[src/rtl/sys_cmd_ctrl_if.sv]
// Signal bundle between the command sequencer and its UART RX, register file,
// ALU and TX FIFO neighbours. The master modport is the sequencer's view.
interface sys_cmd_ctrl_if #(
  parameter int DATA_WIDTH = 8,
  parameter int ADDR_WIDTH = 4
);
  logic [DATA_WIDTH-1:0]   rx_data;
  logic                    rx_valid;
  logic [DATA_WIDTH-1:0]   rf_rd_data;
  logic                    rf_rd_valid;
  logic [2*DATA_WIDTH-1:0] alu_out;
  logic                    alu_valid;
  logic                    fifo_full;
  logic                    rf_wr_en;
  logic                    rf_rd_en;
  logic [ADDR_WIDTH-1:0]   rf_addr;
  logic [DATA_WIDTH-1:0]   rf_wr_data;
  logic                    alu_en;
  logic [3:0]              alu_fun;
  logic                    clk_gate_en;
  logic [DATA_WIDTH-1:0]   tx_data;
  logic                    tx_wr_en;
  logic                    cmd_err;

  modport master (
    input  rx_data, rx_valid, rf_rd_data, rf_rd_valid, alu_out, alu_valid, fifo_full,
    output rf_wr_en, rf_rd_en, rf_addr, rf_wr_data, alu_en, alu_fun, clk_gate_en,
           tx_data, tx_wr_en, cmd_err
  );

  modport slave (
    output rx_data, rx_valid, rf_rd_data, rf_rd_valid, alu_out, alu_valid, fifo_full,
    input  rf_wr_en, rf_rd_en, rf_addr, rf_wr_data, alu_en, alu_fun, clk_gate_en,
           tx_data, tx_wr_en, cmd_err
  );
endinterface

[src/rtl/sys_cmd_ctrl.sv]
// Command sequencer: decodes the UART byte protocol (write, read, ALU with and
// without operands) and drives register file, ALU, ALU clock gate and TX FIFO.
module sys_cmd_ctrl #(
  parameter int DATA_WIDTH = 8,
  parameter int ADDR_WIDTH = 4
) (
  input logic             clk,
  input logic             reset,
  sys_cmd_ctrl_if.master  bus
);

  typedef enum logic [3:0] {
    IDLE, WR_ADDR, WR_DATA, RD_ADDR, RD_WAIT, TX_RD,
    OP_A, OP_B, FUN, ALU_WAIT, TX_LO, TX_HI
  } state_t;

  localparam logic [DATA_WIDTH-1:0] OPC_WR  = DATA_WIDTH'(8'hAA);
  localparam logic [DATA_WIDTH-1:0] OPC_RD  = DATA_WIDTH'(8'hBB);
  localparam logic [DATA_WIDTH-1:0] OPC_ALU = DATA_WIDTH'(8'hCC);
  localparam logic [DATA_WIDTH-1:0] OPC_FUN = DATA_WIDTH'(8'hDD);

  state_t state, state_nx;

  logic                    rf_wr_en_q, rf_wr_en_nx;
  logic                    rf_rd_en_q, rf_rd_en_nx;
  logic [ADDR_WIDTH-1:0]   rf_addr_q, rf_addr_nx;
  logic [DATA_WIDTH-1:0]   rf_wr_data_q, rf_wr_data_nx;
  logic                    alu_en_q, alu_en_nx;
  logic [3:0]              alu_fun_q, alu_fun_nx;
  logic                    clk_gate_en_q, clk_gate_en_nx;
  logic [DATA_WIDTH-1:0]   tx_data_q, tx_data_nx;
  logic                    tx_wr_en_q, tx_wr_en_nx;
  logic                    cmd_err_q, cmd_err_nx;

  logic [2*DATA_WIDTH-1:0] hold;
  logic                    hold_ld_rd;
  logic                    hold_ld_alu;

  // Opcode byte to first collecting state; IDLE marks an unknown command.
  function automatic state_t decode_opcode(input logic [DATA_WIDTH-1:0] b);
    state_t s;
    s = IDLE;
    if (b == OPC_WR)       s = WR_ADDR;
    else if (b == OPC_RD)  s = RD_ADDR;
    else if (b == OPC_ALU) s = OP_A;
    else if (b == OPC_FUN) s = FUN;
    return s;
  endfunction

  always_comb begin
    state_nx       = state;
    rf_wr_en_nx    = 1'b0;
    rf_rd_en_nx    = 1'b0;
    alu_en_nx      = 1'b0;
    tx_wr_en_nx    = 1'b0;
    cmd_err_nx     = 1'b0;
    rf_addr_nx     = rf_addr_q;
    rf_wr_data_nx  = rf_wr_data_q;
    alu_fun_nx     = alu_fun_q;
    clk_gate_en_nx = clk_gate_en_q;
    tx_data_nx     = tx_data_q;
    hold_ld_rd     = 1'b0;
    hold_ld_alu    = 1'b0;

    case (state)
      IDLE: begin
        if (bus.rx_valid) begin
          state_nx   = decode_opcode(bus.rx_data);
          cmd_err_nx = (decode_opcode(bus.rx_data) == IDLE);
        end
      end
      WR_ADDR: begin
        if (bus.rx_valid) begin
          rf_addr_nx = bus.rx_data[ADDR_WIDTH-1:0];
          state_nx   = WR_DATA;
        end
      end
      WR_DATA: begin
        if (bus.rx_valid) begin
          rf_wr_data_nx = bus.rx_data;
          rf_wr_en_nx   = 1'b1;
          state_nx      = IDLE;
        end
      end
      RD_ADDR: begin
        if (bus.rx_valid) begin
          rf_addr_nx  = bus.rx_data[ADDR_WIDTH-1:0];
          rf_rd_en_nx = 1'b1;
          state_nx    = RD_WAIT;
        end
      end
      RD_WAIT: begin
        // Push straight through when the FIFO has room so the byte leaves one
        // cycle after rf_rd_valid; otherwise park it for TX_RD.
        if (bus.rf_rd_valid) begin
          if (!bus.fifo_full) begin
            tx_data_nx  = bus.rf_rd_data;
            tx_wr_en_nx = 1'b1;
            state_nx    = IDLE;
          end else begin
            hold_ld_rd = 1'b1;
            state_nx   = TX_RD;
          end
        end
      end
      TX_RD: begin
        if (!bus.fifo_full) begin
          tx_data_nx  = hold[DATA_WIDTH-1:0];
          tx_wr_en_nx = 1'b1;
          state_nx    = IDLE;
        end
      end
      OP_A: begin
        if (bus.rx_valid) begin
          rf_addr_nx    = ADDR_WIDTH'(0);
          rf_wr_data_nx = bus.rx_data;
          rf_wr_en_nx   = 1'b1;
          state_nx      = OP_B;
        end
      end
      OP_B: begin
        if (bus.rx_valid) begin
          rf_addr_nx    = ADDR_WIDTH'(1);
          rf_wr_data_nx = bus.rx_data;
          rf_wr_en_nx   = 1'b1;
          state_nx      = FUN;
        end
      end
      FUN: begin
        if (bus.rx_valid) begin
          alu_fun_nx     = bus.rx_data[3:0];
          alu_en_nx      = 1'b1;
          clk_gate_en_nx = 1'b1;
          state_nx       = ALU_WAIT;
        end
      end
      ALU_WAIT: begin
        // The ALU clock stays ungated until its result is captured.
        if (bus.alu_valid) begin
          hold_ld_alu    = 1'b1;
          clk_gate_en_nx = 1'b0;
          state_nx       = TX_LO;
        end
      end
      TX_LO: begin
        if (!bus.fifo_full) begin
          tx_data_nx  = hold[DATA_WIDTH-1:0];
          tx_wr_en_nx = 1'b1;
          state_nx    = TX_HI;
        end
      end
      TX_HI: begin
        if (!bus.fifo_full) begin
          tx_data_nx  = hold[2*DATA_WIDTH-1:DATA_WIDTH];
          tx_wr_en_nx = 1'b1;
          state_nx    = IDLE;
        end
      end
      default: state_nx = IDLE;
    endcase
  end

  always_ff @(posedge clk or negedge reset) begin
    if (!reset) begin
      state         <= IDLE;
      rf_wr_en_q    <= 1'b0;
      rf_rd_en_q    <= 1'b0;
      rf_addr_q     <= '0;
      rf_wr_data_q  <= '0;
      alu_en_q      <= 1'b0;
      alu_fun_q     <= '0;
      clk_gate_en_q <= 1'b0;
      tx_data_q     <= '0;
      tx_wr_en_q    <= 1'b0;
      cmd_err_q     <= 1'b0;
    end else begin
      state         <= state_nx;
      rf_wr_en_q    <= rf_wr_en_nx;
      rf_rd_en_q    <= rf_rd_en_nx;
      rf_addr_q     <= rf_addr_nx;
      rf_wr_data_q  <= rf_wr_data_nx;
      alu_en_q      <= alu_en_nx;
      alu_fun_q     <= alu_fun_nx;
      clk_gate_en_q <= clk_gate_en_nx;
      tx_data_q     <= tx_data_nx;
      tx_wr_en_q    <= tx_wr_en_nx;
      cmd_err_q     <= cmd_err_nx;
    end
  end

  // Response holding register is pure data; its contents only matter after a load.
  always_ff @(posedge clk) begin
    if (hold_ld_alu)
      hold <= bus.alu_out;
    else if (hold_ld_rd)
      hold <= {{DATA_WIDTH{1'b0}}, bus.rf_rd_data};
  end

  assign bus.rf_wr_en    = rf_wr_en_q;
  assign bus.rf_rd_en    = rf_rd_en_q;
  assign bus.rf_addr     = rf_addr_q;
  assign bus.rf_wr_data  = rf_wr_data_q;
  assign bus.alu_en      = alu_en_q;
  assign bus.alu_fun     = alu_fun_q;
  assign bus.clk_gate_en = clk_gate_en_q;
  assign bus.tx_data     = tx_data_q;
  assign bus.tx_wr_en    = tx_wr_en_q;
  assign bus.cmd_err     = cmd_err_q;

endmodule
[src/flat_wrapper.sv]
// flat-port wrapper written by rule: the top's interface ports become plain ports
module sys_cmd_ctrl_flat 
#(
  parameter int DATA_WIDTH = 8,
  parameter int ADDR_WIDTH = 4
)
  (clk, reset, bus_rx_data, bus_rx_valid, bus_rf_rd_data, bus_rf_rd_valid, bus_alu_out, bus_alu_valid, bus_fifo_full, bus_rf_wr_en, bus_rf_rd_en, bus_rf_addr, bus_rf_wr_data, bus_alu_en, bus_alu_fun, bus_clk_gate_en, bus_tx_data, bus_tx_wr_en, bus_cmd_err);
  sys_cmd_ctrl_if #(.DATA_WIDTH(DATA_WIDTH), .ADDR_WIDTH(ADDR_WIDTH)) bus_i ();
  input logic clk;
  input logic reset;
  input wire logic [$bits(bus_i.rx_data)-1:0] bus_rx_data;
  input wire logic [$bits(bus_i.rx_valid)-1:0] bus_rx_valid;
  input wire logic [$bits(bus_i.rf_rd_data)-1:0] bus_rf_rd_data;
  input wire logic [$bits(bus_i.rf_rd_valid)-1:0] bus_rf_rd_valid;
  input wire logic [$bits(bus_i.alu_out)-1:0] bus_alu_out;
  input wire logic [$bits(bus_i.alu_valid)-1:0] bus_alu_valid;
  input wire logic [$bits(bus_i.fifo_full)-1:0] bus_fifo_full;
  output wire logic [$bits(bus_i.rf_wr_en)-1:0] bus_rf_wr_en;
  output wire logic [$bits(bus_i.rf_rd_en)-1:0] bus_rf_rd_en;
  output wire logic [$bits(bus_i.rf_addr)-1:0] bus_rf_addr;
  output wire logic [$bits(bus_i.rf_wr_data)-1:0] bus_rf_wr_data;
  output wire logic [$bits(bus_i.alu_en)-1:0] bus_alu_en;
  output wire logic [$bits(bus_i.alu_fun)-1:0] bus_alu_fun;
  output wire logic [$bits(bus_i.clk_gate_en)-1:0] bus_clk_gate_en;
  output wire logic [$bits(bus_i.tx_data)-1:0] bus_tx_data;
  output wire logic [$bits(bus_i.tx_wr_en)-1:0] bus_tx_wr_en;
  output wire logic [$bits(bus_i.cmd_err)-1:0] bus_cmd_err;
  assign bus_i.rx_data = bus_rx_data;
  assign bus_i.rx_valid = bus_rx_valid;
  assign bus_i.rf_rd_data = bus_rf_rd_data;
  assign bus_i.rf_rd_valid = bus_rf_rd_valid;
  assign bus_i.alu_out = bus_alu_out;
  assign bus_i.alu_valid = bus_alu_valid;
  assign bus_i.fifo_full = bus_fifo_full;
  assign bus_rf_wr_en = bus_i.rf_wr_en;
  assign bus_rf_rd_en = bus_i.rf_rd_en;
  assign bus_rf_addr = bus_i.rf_addr;
  assign bus_rf_wr_data = bus_i.rf_wr_data;
  assign bus_alu_en = bus_i.alu_en;
  assign bus_alu_fun = bus_i.alu_fun;
  assign bus_clk_gate_en = bus_i.clk_gate_en;
  assign bus_tx_data = bus_i.tx_data;
  assign bus_tx_wr_en = bus_i.tx_wr_en;
  assign bus_cmd_err = bus_i.cmd_err;
  sys_cmd_ctrl #(.DATA_WIDTH(DATA_WIDTH), .ADDR_WIDTH(ADDR_WIDTH)) u_core (.clk(clk), .reset(reset), .bus(bus_i));
endmodule
[config.mk]
export PLATFORM = asap7
export DESIGN_NAME = sys_cmd_ctrl_flat
export DESIGN_NICKNAME = d
export VERILOG_FILES = /design/src/rtl/sys_cmd_ctrl_if.sv /design/src/rtl/sys_cmd_ctrl.sv /design/src/flat_wrapper.sv
export SDC_FILE = /design/constraint.sdc
export NUM_CORES = 1
export LEC_CHECK = 0
export BUFFER_PORTS_ARGS = -buffer_cell BUFx2_ASAP7_75t_R
export CAP_MARGIN = 0
export CORE_ASPECT_RATIO = 1.4
export CORE_UTILIZATION = 55
export CORNER = BC
export CTS_CLUSTER_SIZE = 8
export DETAILED_ROUTE_END_ITERATION = 7
export MAX_ROUTING_LAYER = M5
export PLACE_DENSITY_LB_ADDON = 0.25
export SYNTH_ARGS = -nofsm -noshare
export SYNTH_HDL_FRONTEND = slang
export SYNTH_SLANG_ARGS = --single-unit
[constraint.sdc]
# times in ps, capacitances in fF
create_clock -name clk -period 440 [get_ports clk]
set_input_delay 66 -clock clk [delete_from_list [all_inputs] [get_ports clk]]
set_output_delay 66 -clock clk [all_outputs]
set_load 0.5 [all_outputs]
Yosys cells after proc, flatten, opt, wreduce, memory -nomap -nowiden
Index checks and enable logic that the tools add are counted.
Storage, ports and cells
  ROM bits: 0
  logic and storage cells: 104
  memory bits (writable): 0
  output and inout bits: 30
  memories: 0
  flip-flop bits (word level): 50
  input bits: 38
  latch bits: 0
Cells by class
  shift-type cells: 0
  equality and inequality tests: 30
  multiplexer cells: 45
  multiply operators: 0
  reduce and logical (&&, ||, !) cells: 17
  $add $sub $neg: 0
  div/mod/pow operators: 0
  bitwise logic cells: 0
  magnitude comparators: 0
Operators by type and width (number)
  two-way mux 4 bit: 18
  one-hot mux 4 bit (11 select lines): 1
  == test 8 bit, second input constant: 4
  two-way mux 16 bit: 2
  two-way mux 8 bit: 4
  != test 2 bit, second input constant: 14
  one-hot mux 8 bit (3 select lines): 1
  == test 4 x 3 -> 1 bit, second input constant: 4
  == test 4 bit, second input constant: 4
  two-way mux 1 bit: 15
  one-hot mux 4 bit (3 select lines): 1
  AND reduction 11 bit: 1
  == test 4 x 2 -> 1 bit, second input constant: 2
  logical NOT 4 bit: 2
  nonzero test 3 bit: 2
  OR reduction 2 bit: 3
  OR reduction 3 bit: 2
  AND reduction 5 bit: 1
  == test 4 x 1 -> 1 bit, second input constant: 1
  one-hot mux 1 bit (2 select lines): 2
  AND reduction 2 bit: 2
  AND reduction 4 bit: 1
  nonzero test 2 bit: 2
  two-way mux 3 bit: 1
  2 further kinds: 2

Logic depth before layout (Yosys ltp)
Gate-level depths: netlist of run 1.
  depth in word-level cells: 10
  gate-level depth with buffers: 7
  mapped depth without buffers: 5

Worst setup path after synthesis of run 1
No wires, ideal clock.
  path type: input to register
  from: input bus_alu_valid
  to: register u_core.hold[3]
  cell stages on the path: 7
  data arrival time: 178.6 ps
  buffers on the path: 2
  required time: 425.0 ps
  path slack: 246.4 ps
  library setup time: 15.0 ps
  cell sequence: INVx1 OR5x1 BUFx6f AND2x4 BUFx6f NAND2x1 OA21x2
On the way
  cells in the longest elaborated chain, start to end: 3
  elaborated cells between the ends (all ways): 4
  those cells by class: mux: 3; reduce/logical: 1
Ends and longest elaborated chain
  from (decl): RTL line flat_wrapper.sv:16  | input wire logic [$bits(bus_i.alu_valid)-1:0] bus_alu_valid;
  two-way mux 1 bit (*): RTL line sys_cmd_ctrl.sv:139  | if (bus.alu_valid) begin
  two-way mux 1 bit (*): RTL line sys_cmd_ctrl.sv:65  | case (state)
  two-way mux 16 bit or nonzero test 2 bit (tied branches)
  to (signal assigned): RTL line sys_cmd_ctrl.sv:194  | hold <= bus.alu_out;
  to (signal assigned): RTL line sys_cmd_ctrl.sv:196  | hold <= {{DATA_WIDTH{1'b0}}, bus.rf_rd_data};
  to (decl): RTL line sys_cmd_ctrl.sv:35  | logic [2*DATA_WIDTH-1:0] hold;
Every way passes the cells marked *; elsewhere a longest branch is shown, timed or not.
A chain may end at the register's enable or synchronous reset.

Final worst setup path of run 1
  from: register u_core.state[2]
  to: register u_core.hold[6]
On the way
  cells in the longest elaborated chain, start to end: 3
  elaborated cells between the ends (all ways): 6
  those cells by class: eq/ne: 2; mux: 3; reduce/logical: 1
Ends and longest elaborated chain
  from (decl): RTL line sys_cmd_ctrl.sv:22  | state_t state, state_nx;
  from (signal assigned): RTL line sys_cmd_ctrl.sv:177  | state <= state_nx;
  == test 4 bit or == test 4 x 3 -> 1 bit (tied branches): RTL line sys_cmd_ctrl.sv:65
  two-way mux 1 bit: RTL line sys_cmd_ctrl.sv:65
  two-way mux 16 bit or nonzero test 2 bit (tied branches)
Several ways; a longest one is shown, not always the timed one.

==> impl_results.md, run 1 <==
* Die area at around 110 um^2
* Worst EP required at 476 ps
* GR Util All Layers at a little under an eighth
* CTS max path bufs at 2
* Post-CTS sizing at 0
* Achievable clock frequency at 3860 MHz
* Final setup viols at 0
* Crit end category: flip-flop
* VDD IR-drop max at 0.00366 V
* Status: complete, no violations
* Drt total wl at between 700 and 800 um
* CP bufs+invs at 1
* Largest net degree at the start of global routing at 35
* Synth warn at 1
* Util after Layout at between 60% and 70%
* Slew Limit Fails at 0
* Starting Density at 56.9%
* Top cells by count, synth: INVx1 (51), AO21x1 (35), DFFASRHQNx1 (34)
* Setup WS post-layout at 181 ps
* Worst path slowest cell: DFFASRHQNx1
* Cell accounting for the most synthesized area: DFFASRHQNx1
* Synth top area share at 32.7%
* Max transition margin at 62.8%
* Final worst path period need at 259 ps
* Async SR Flop Fraction at between 60 and 70%
* # hold bufs at CTS at 0
* Placeable Area at just under 70 um^2
* Max H-tree Level at 2
* First-pass GRT wire length at 1280 um
* CTS tree: built
* Top-count cell post-synth: INVx1
* Hold Path Class: input port to async pin
* CTS Buf Count at 5
* Netlist cell types at 37
* Final hold vios at 0
* Final cycle utilization of the critical path at 58.8%
* Final ANT Viol Nets at 0
* Gr ovfl total at 0
* Post-DP HPWL at 611 um
* Setup TNS at 0 ps
* PD cells at 18600 nW/um^2
* Cells after synthesis at 293
* Post-place setup slack at 183 ps
* Share of layout cells above drive strength 1 at 37.0%
* Final Wtd Congestion at approximately 0.62
* Compound-gate portion of the synthesized area at 25.8%
* Slew at the pin with the worst max-slew slack at 119 ps
* Skew-Pair Late Insertion Delay at 43 ps
* CP max stage delay at 74 ps
* Fillcell total at between 400 and 500
* Cell count of the worst reg-to-reg path at 5
* FP Rows at 36
* Clock skew at 4.54 ps
* Die width at 9.16 um
* Most used DFF post-synth: DFFASRHQNx1
* CP top delay family: simple AND/OR/NAND/NOR gates
* RSZ-0062 raised after global routing: false
* CTS clk-pin slew, worst paths at ~35 ps
* Main combinational cell family by area after synthesis: compound AO/OA/AOI/OAI gates
* Post-synthesis adder-cell area fraction at 0%
* Critical path type: flip-flop to flip-flop
* I/O Pins at 68
* Worst EP arrival at 294 ps
* TritonCTS Sinks at 50
* XOR/XNOR Fraction of Synth Area at less than 1%
* Clock root buffer: BUFx2
* DRC violations left at 0
* R2R Path End: u_core.hold[6]
* FF+latch count, synth at 50
* Routed vias/inst at ~6.2
* Postcts setup bufs at 0
* Die Y-Extent at 12.0 um
* Mapped cell area at 39.4 um^2
* 1st-pass router iterations at 3
* R2r startpoint: u_core.state[2]
* Max FO, Critical Path at 24
* LEAKAGE at 23.8 nW
* Syn avg cell area at around 0.13 um^2
* I/O Buffers at 67
* Max-Cap Viols at 0
* Net count, final at 424
* Register area share after synthesis at 44.5%
* Initial DRC Count at 63
* DR WL/cell at between 1.5 and 2 um
* Post-synthesis simple-gate area fraction at 19.3%
* Internal reg-to-reg setup slack at 181 ps
* Worst path cell trace: INVx1 > OR5x1 > AND2x4 > NAND2x1 > OA21x2
* Synth top area cells: DFFASRHQNx1 (33%), DFFHQNx1 (12%), AO21x1 (7.8%)
* CP Launch Type: flip-flop
* Diode count at 0
* Vias in the first global route at around 2.8k
* Vias at 2857
* Layout area overhead at 20.4%
[cell type report]
| type | count | area (um^2) | area share [%] |
|---|---|---|---|
| tap | 72 | 2.10 | 4.42 |
| multi-input combinational | 172 | 17.9 | 37.8 |
| clock inverter | 2 | 0.175 | 0.369 |
| inverter | 56 | 2.54 | 5.34 |
| sequential | 50 | 17.6 | 37.0 |
| tie | 34 | 1.49 | 3.13 |
| clock buffer | 6 | 0.802 | 1.69 |
| timing repair buffer | 67 | 4.88 | 10.3 |
[cell families after synthesis]
logic type / Yosys count
buffers and inverters: 70
XOR/XNOR: 1
other: 1
AND/OR/NAND/NOR: 80
flip-flops: 50
AO/OA/AOI/OAI: 91
[power breakdown]
group | internal [mW] | leakage [nW] | total (mW) | switching [mW]
registers | 0.291 | 6.36 | 0.363 | 0.0717
logic | 0.226 | 16.6 | 0.414 | 0.188
clock network | 0.0492 | 0.805 | 0.108 | 0.0586
total | 0.566 | 23.8 | 0.884 | 0.318
[through the flow]
step | std cells | hold slack [ps] | total power [mW] | instance area [um^2]
after global placement | 451 | 39.4 | 0.778 | 46.5
final | 459 | 32.3 | 0.884 | 47.5
after global routing | 459 | 30.0 | 0.917 | 47.5
after floorplan | 326 | 38.0 | 0.704 | 40.9
after detailed placement | 451 | 39.8 | 0.783 | 46.5
after CTS | 459 | 31.3 | 0.887 | 47.5
[layer usage]
layer	vias up	wire length [um]	track usage (%)
M4	26	69	2.62
M1	1153	-	-
M3	178	385	18.8
M5	0	25	2.52
M7	-	0	-
M2	1500	274	18.6
M6	0	0	-
[registers in the layout, summed over array words and instances, names as in the netlist]
| signal | count |
|---|---|
| u_core.bus.alu_en | 1 |
| u_core.bus.alu_fun | 4 |
| u_core.bus.clk_gate_en | 1 |
| u_core.bus.cmd_err | 1 |
| u_core.bus.rf_addr | 4 |
| u_core.bus.rf_rd_en | 1 |
| u_core.bus.rf_wr_data | 8 |
| u_core.bus.rf_wr_en | 1 |
| u_core.bus.tx_data | 8 |
| u_core.bus.tx_wr_en | 1 |
| u_core.hold | 16 |
| u_core.state | 4 |
[worst reg2reg max path, delay by kind of cell (launching register included)]
kind                   cells  stage delay (ps)
AOI/OAI and AO/OA          1               17
buffers and inverters      1               43
DFF                        1               74
and+or+nand+nor            3              118
[cells in the final DEF, fill, tap and decap left out, drive strengths merged, types with 2 or more instances in the layout]
master / synthesis / layout
NOR2: 9 / 9
AO22: 9 / 9
AND2: 25 / 25
OR4: 2 / 2
DFFHQN: 16 / 16
AND4: 12 / 12
INV: 56 / 58
AND3: 6 / 6
BUF: 14 / 73
AOI21: 13 / 13
AO31: 2 / 2
AO32: 7 / 7
OR5: 2 / 2
OA33: 9 / 9
NAND2: 15 / 15
OR2: 2 / 2
OA21: 12 / 12
AO21: 36 / 36
OR3: 5 / 5
TIEHI: 1 / 34
DFFASRHQN: 34 / 34
[how the worst max path moves through the flow]
stage,slack (ps),endpoint,depth (start not counted),startpoint
after floorplan,246,u_core.hold[3],7,bus_alu_valid
after global placement,188,u_core.hold[5],5,u_core.state[2]
after detailed placement,183,u_core.hold[4],5,u_core.state[2]
after CTS,183,u_core.hold[4],5,u_core.state[2]
after global routing,170,u_core.hold[5],5,u_core.state[2]
final,181,u_core.hold[6],5,u_core.state[2]
(Power assumes the default switching activity.)
==> run 2, diff against run 1 <==
==> constraint.sdc (replaced) <==
# times in ps, capacitances in fF
create_clock -name clk -period 270 [get_ports clk]
set_input_delay 40.5 -clock clk [delete_from_list [all_inputs] [get_ports clk]]
set_output_delay 40.5 -clock clk [all_outputs]
set_load 0.5 [all_outputs]
==> run 2 against run 1 <==
  * Cell area is 0.95% higher
  * Critical path depth stayed put
  * Clock skew is 0.72 ps higher
  * Utilization is 0.65 points higher
  * Register-to-register slack worse by 130 ps
  * Non-clock buffer count is 6 higher
  * Via count is 4.8% higher
  * Highest routed layer unchanged
==> impl_results.md, run 2 (synthesis results as in run 1) <==
* VDD IR-drop max at 0.00522 V (+43%)
* Most common cell after layout, fill and taps aside: BUFx2
* M4 WL at 61 um (-12%)
* CP Launch Type: flip-flop
* Worst EP arrival at 252 ps (-42 ps)
* Vias in the first global route at 2804 (-0.36%)
* Routed vias/inst at 6.44 (+3.4%)
* Net count, final at 430 (+1.4%)
* Share of layout cells above drive strength 1 at 37.9% (+0.96 points)
* Internal at 0.890 mW (+57%)
* Most flop-heavy register: u_core.hold
* Max FO, Critical Path at 16 (-33%)
* Post-DP HPWL at 628 um (+2.7%)
* Die area at 110 um^2 (unchanged)
* PD cells at 29800 nW/um^2 (+60%)
* CTS clk-pin slew, worst paths at 40 ps (+5 ps)
* Max H-tree Level at 2 (unchanged)
* 1st-pass router iterations at 3 (unchanged)
* Final worst path period need at 216 ps (-42.8 ps)
* I/O Buffers at 67 (unchanged)
* Max reg flops at 16 (unchanged)
* Final Wtd Congestion at 0.632 (+2.2%)
* Fillcell total at 386 (-4.0%)
* Switch Pwr at 0.537 mW (+69%)
* Post-place setup slack at 58.1 ps (-125 ps)
* CTS tree: built
* Slew at the pin with the worst max-slew slack at 116 ps (-3.37 ps)
* TritonCTS Sinks at 50 (unchanged)
* Vias at 2993 (+4.8%)
* Sequential power share at 39.4% (-1.6 points)
* Fin area at 47.9 um^2 (+0.95%)
* Cell count of the worst reg-to-reg path at 5 (unchanged)
* Layout area overhead at 21.5%
* Critical path type: flip-flop to flip-flop
* Util after Layout at 69.2% (+0.65 points)
* Final setup viols at 0 (unchanged)
* Die Y-Extent at 12.0 um (unchanged)
* Sw Share at 37.6% (+1.6 points)
* Diode count at 0 (unchanged)
* Starting Density at 56.9% (unchanged)
* Gr ovfl total at 0 (unchanged)
* Setup TNS at 0 ps (unchanged)
* Die width at 9.16 um (unchanged)
* Routed wl M3 at 420 um (+9.1%)
* Final hold vios at 0 (unchanged)
* Achievable clock frequency at 4630 MHz (+20%)
* Setup WS post-layout at 54.0 ps (-127 ps)
* Hold Path Class: input port to async pin
* LEAKAGE at 24.1 nW (+1.2%)
* # hold bufs at CTS at 0 (unchanged)
* Skew-Pair Late Insertion Delay at 45 ps (+2 ps)
* Max-Cap Viols at 0 (unchanged)
* Placeable Area at 69.3 um^2 (unchanged)
* Clock skew at 5.26 ps (+0.721 ps)
* Worst EP required at 306 ps (-169 ps)
* DRC violations left at 0 (unchanged)
* Total chip power at 1.43 mW (+61%)
* Combinational power share at 50.5% (+3.7 points)
* Postcts setup bufs at 0 (unchanged)
* Largest net degree at the start of global routing at 35 (unchanged)
* Slew Limit Fails at 0 (unchanged)
* Final cycle utilization of the critical path at 80.0% (+21 points)
* CTS max path bufs at 2 (unchanged)
* Final ANT Viol Nets at 0 (unchanged)
* Drt total wl at 796 um (+5.4%)
* RSZ-0062 raised after global routing: false
* I/O Pins at 68 (unchanged)
* CTS Buf Count at 5 (unchanged)
* Top Metal Used: M5
* M2 WL at 292 um (+6.6%)
* Post-CTS sizing at 0 (unchanged)
* Clock root buffer: BUFx2
* Status: complete, no violations
* Max transition margin at 63.9% (+1.1 points)
* FP Rows at 36 (unchanged)
* Commonest non-fill, non-tap cells in the layout: BUFx2 (72), INVx1 (51), AO21x1 (35)
* GR Util All Layers at 11.8% (+0.40 points)
* Crit end category: flip-flop
* DR WL/cell at 1.71 um (+4.1%)
* First-pass GRT wire length at 1310 um (+2.4%)
* Clock power frac at 10.0% (-2.2 points)
* Initial DRC Count at 79 (+25%)
* Area post-placement at 47.0 um^2 (+1.1%)
run 2: metrics by stage:
stage,std cells,hold WS [ps]
global placement,457,39.4
floorplan,326,23.6
CTS,465,4.29
detailed placement,457,39.7
global route,465,0.802
finish,465,4.11
run 2: layout make-up:
type / count / area, um^2 / area share, %
Timing Repair Buffer: 73 / 5.41 / 11.3
Clock buffer: 5 / 0.365 / 0.761
Multi-Input combinational cell: 172 / 17.9 / 37.4
Sequential cell: 50 / 17.6 / 36.6
Inverter: 56 / 2.54 / 5.29
Tap cell: 72 / 2.10 / 4.38
Tie cell: 34 / 1.49 / 3.10
Clock inverter: 3 / 0.539 / 1.13
run 2: path summary, 6_finish.rpt:
kind / end / slack, ps / startpoint
worst min register to register: u_core.bus.tx_data[7] / 40 / u_core.bus.tx_data[7]
worst max register to register: u_core.hold[5] / 54 / u_core.state[0]
max in group asynchronous: u_core.bus.rf_wr_data[7] / 233 / reset
worst min-delay path: u_core.bus.rf_wr_data[4] / 4 / reset
min in group clk: u_core.hold[11] / 5 / bus_alu_out[11]
worst max-delay path: u_core.hold[5] / 54 / u_core.state[0]
run 2: critical path, cell delays in order (launching register included):
cell and delay (ps):
DFFASRHQNx1 71, INVx2 22, AND5x1 59, AND2x2 26, AO21x1 11, OA21x2 15
run 2: routing by layer:
layer	track usage, %	vias up
M2	20.6	1613
M5	2.06	0
M7	-	-
M6	-	0
M1	-	1165
M4	1.82	27
M3	19.4	188
run 2: power by group through the flow:
stage          Combinational [mW]  Clock, mW  Sequential (mW)
2_1_floorplan               0.587          0            0.561
3_3_place_gp                0.711          0            0.571
3_5_place_dp                0.720          0            0.573
4_1_cts                     0.721      0.144            0.563
5_1_grt                     0.757      0.150            0.571
6_report                    0.721      0.143            0.563
==> run 3, diff against run 2 <==
--- a/config.mk
+++ b/config.mk
@@ -5,6 +5,7 @@
 export SDC_FILE = /design/constraint.sdc
 export NUM_CORES = 1
 export LEC_CHECK = 0
+export ABC_AREA = 1
 export BUFFER_PORTS_ARGS = -buffer_cell BUFx2_ASAP7_75t_R
 export CAP_MARGIN = 0
 export CORE_ASPECT_RATIO = 1.4
==> constraint.sdc (replaced) <==
# times in ps, capacitances in fF
create_clock -name clk -period 212 [get_ports clk]
set_input_delay 31.8 -clock clk [delete_from_list [all_inputs] [get_ports clk]]
set_output_delay 31.8 -clock clk [all_outputs]
set_load 0.5 [all_outputs]
==> run 3 against run 2 <==
  * The flow now finishes with violations (hold timing)
  * Global-route usage decreased by 0.16 points
  * Critical path type unchanged
  * Synthesized area grew 14%
  * Via count up 4.2%
  * Flip-flop and latch count is the same
  * Sequential share of layout area decreased by 5.0 points
  * Clock power increased by 24%
  * Fmax is 8.8% higher
  * Worst setup slack worse by 40 ps
  * First-iteration DRC count shrank 42%
  * Final cell count up 19%
  * Critical endpoint unchanged
  * Worst hold slack got worse by 4.3 ps
  * Die area up 11%
==> impl_results.md, run 3 <==
* CP Launch Type: flip-flop
* Final ANT Viol Nets at 0 (unchanged)
* Setup WS post-layout at 13.5 ps (-40.5 ps)
* Worst path slowest cell: DFFASRHQNx1
* Drt total wl at 821 um (+3.1%)
* Die Y-Extent at 12.7 um (+5.5%)
* Most used DFF post-synth: DFFASRHQNx1
* Area post-placement at 53.5 um^2 (+14%)
* Critical path type: flip-flop to flip-flop
* Routed vias/inst at 5.64 (-12%)
* Die width at 9.63 um (+5.2%)
* Register area share after synthesis at 39.2% (-5.3 points)
* Vias at 3118 (+4.2%)
* Vias in the first global route at 3078 (+9.8%)
* Top cells by count, synth: INVx1 (69), DFFASRHQNx1 (34), NAND2x1 (32)
* Internal at 1.00 mW (+13%)
* TritonCTS Sinks at 50 (unchanged)
* Skew-Pair Late Insertion Delay at 45 ps (about the same)
* RSZ-0062 raised after global routing: false
* Status: complete, but fails checks
* Combinational power share at 47.3% (-3.2 points)
* Inst Count DP at 528 (+16%)
* Share of layout cells above drive strength 1 at 30.5% (-7.4 points)
* FF+latch count, synth at 50 (unchanged)
* Gr ovfl total at 0 (unchanged)
* Commonest non-fill, non-tap cells in the layout: BUFx2 (87), INVx1 (69), DFFASRHQNx1 (34), TIEHIx1 (34), NAND2x1 (32)
* Clock root buffer: BUFx2
* Max FO, Critical Path at 17 (+1)
* Max H-tree Level at 2 (unchanged)
* Hold Path Class: input port to async pin
* Fin Hold WS at -0.231 ps (-4.35 ps)
* Synth top area cells: DFFASRHQNx1 (29%), DFFHQNx1 (10%), AOI21x1 (8.1%)
* CP dominant cell by count: NAND2x2
* Post-place setup slack at 9.76 ps (-48.4 ps)
* Mapped cell area at 44.8 um^2 (+14%)
* Cell count of the worst reg-to-reg path at 8 (+3)
* M2 WL at 279 um (-4.5%)
* Worst EP arrival at 234 ps (-19 ps)
* Max-Cap Viols at 0 (unchanged)
* M4 WL at 70 um (+15%)
* Worst EP required at 247 ps (-59 ps)
* CTS Buf Count at 5 (unchanged)
* Internal reg-to-reg setup slack at 14 ps (-40 ps)
* DR WL/cell at 1.48 um (-13%)
* Initial DRC Count at 46 (-42%)
* Final hold vios at 1 (+1)
* Achievable clock frequency at 5040 MHz (+8.8%)
* VDD IR-drop max at 0.00861 V (+65%)
* Starting Density at 56.3% (-0.64 points)
* Max transition margin at 65.2% (+1.3 points)
* Final setup viols at 0 (unchanged)
* I/O Pins at 68 (unchanged)
* 1st-pass router iterations at 6 (+3)
* Netlist cell types at 30 (-19%)
* Synth warn at 1 (unchanged)
* Switch Pwr at 0.651 mW (+21%)
* Clock power frac at 10.8% (+0.8 points)
* Cells after synthesis at 349 (+19%)
* Final cycle utilization of the critical path at 93.6% (+14 points)
* Fillcell total at 425 (+10%)
* R2R Path End: u_core.hold[5]
* Final worst path period need at 198 ps (-17.5 ps)
* Util after Layout at 69.8% (+0.63 points)
* Fin area at 55.6 um^2 (+16%)
* Diode count at 0 (unchanged)
* Setup TNS at 0 ps (unchanged)
* Cell accounting for the most synthesized area: DFFASRHQNx1
* Sequential power share at 42.0% (+2.6 points)
* CTS clk-pin slew, worst paths at 34 ps (-6 ps)
* Non-filler instance count after layout at 553 (+19%)
* Slew Limit Fails at 0 (unchanged)
* GR Util All Layers at 11.7% (-0.16 points)
* Most common cell after layout, fill and taps aside: BUFx2
* First-pass GRT wire length at 1390 um (+6.0%)
* Synth top area share at 28.8% (-3.9 points)
* Largest net degree at the start of global routing at 35 (unchanged)
* FP Rows at 39 (+8.3%)
* Sw Share at 39.4% (+1.7 points)
* Layout area overhead at 24.0%
* Placeable Area at 79.6 um^2 (+15%)
* Failing checks: hold timing
* LEAKAGE at 29.5 nW (+22%)
* DRC violations left at 0 (unchanged)
* Die area at 122 um^2 (+11%)
* Net count, final at 512 (+19%)
* R2r startpoint: u_core.state[1]
* Top-count cell post-synth: INVx1
* CTS tree: built
* Routed wl M3 at 444 um (+5.7%)
* Async SR Flop Fraction at 68.0% (unchanged)
* I/O Buffers at 67 (unchanged)
* Syn avg cell area at 0.128 um^2 (-4.6%)
* CP max stage delay at 54 ps (-17 ps)
* Crit end category: flip-flop
* CTS max path bufs at 2 (unchanged)
* PD cells at 29800 nW/um^2 (about the same)
* Post-DP HPWL at 679 um (+8.1%)
* Max reg flops at 16 (unchanged)
* Total chip power at 1.65 mW (+16%)
* Worst path cell trace: INVx2 > NOR2x2 > AND2x4 > NAND2x2 > BUFx6f > AND2x2 > OAI21x1 > NAND2x2
* Most flop-heavy register: u_core.hold
* Slew at the pin with the worst max-slew slack at 112 ps (-4.05 ps)
* Final Wtd Congestion at 0.570 (-9.9%)
* Clock skew at 4.62 ps (-0.642 ps)
==> run 3: what timing repair did <==
item,CTS,global route
setup buffers,0,2
hold buffers,11,4
endpoints found under the setup margin,0,7
resized for setup,0,0
endpoints found under the hold margin,11,8
==> run 3: kinds of logic (layout without fill, tap and decap cells) <==
family	after synthesis	count (layout)	synth area share [%]
compound gates	83	83	21.3
buf+inv	89	182	10.8
flops	50	50	39.2
other cells	1	34	0.0976
simple gates	126	126	28.6
==> run 3: power by group through the flow <==
stage	Combinational, mW	Sequential, mW	Clock [mW]
after floorplan	0.586	0.702	0
after global placement	0.757	0.714	0
after detailed placement	0.765	0.716	0
after CTS	0.772	0.703	0.181
after global routing	0.827	0.707	0.191
final	0.782	0.694	0.178
==> run 3: how the worst max path moves through the flow <==
stage / slack [ps] / to / depth (start not counted) / startpoint
floorplan: 3 / u_core.hold[6] / 8 / u_core.state[2]
global placement: 12 / u_core.hold[5] / 8 / u_core.state[2]
detailed placement: 10 / u_core.hold[5] / 8 / u_core.state[2]
CTS: 5 / u_core.bus.tx_data[6] / 7 / u_core.state[3]
global route: 7 / u_core.hold[6] / 8 / u_core.state[1]
finish: 14 / u_core.hold[5] / 8 / u_core.state[1]
==> run 3: final cells by class <==
type	count	area, um^2	area share [%]
Clock buffer	6	0.481	0.866
Clock inverter	2	0.204	0.367
Inverter	76	3.51	6.32
Multi-Input combinational cell	209	22.4	40.3
Sequential cell	50	17.6	31.6
Tap cell	78	2.27	4.09
Tie cell	34	1.49	2.68
Timing Repair Buffer	98	7.67	13.8
==> run 3: worst max-delay path, delay by kind of cell, from the launching register on <==
kind                   cells  cell delay [ps]
AOI/OAI and AO/OA          1               10
DFF                        1               54
buffers and inverters      2               38
and+or+nand+nor            5               80
==> run 3: layer usage <==
metal	vias up	global-route usage (%)	share of wire [%]
M1	1306	-	-
M2	1629	18.0	34
M3	150	20.1	54
M4	33	2.52	8.5
M5	0	2.50	3.3
M6	0	-	0
M7	-	-	0
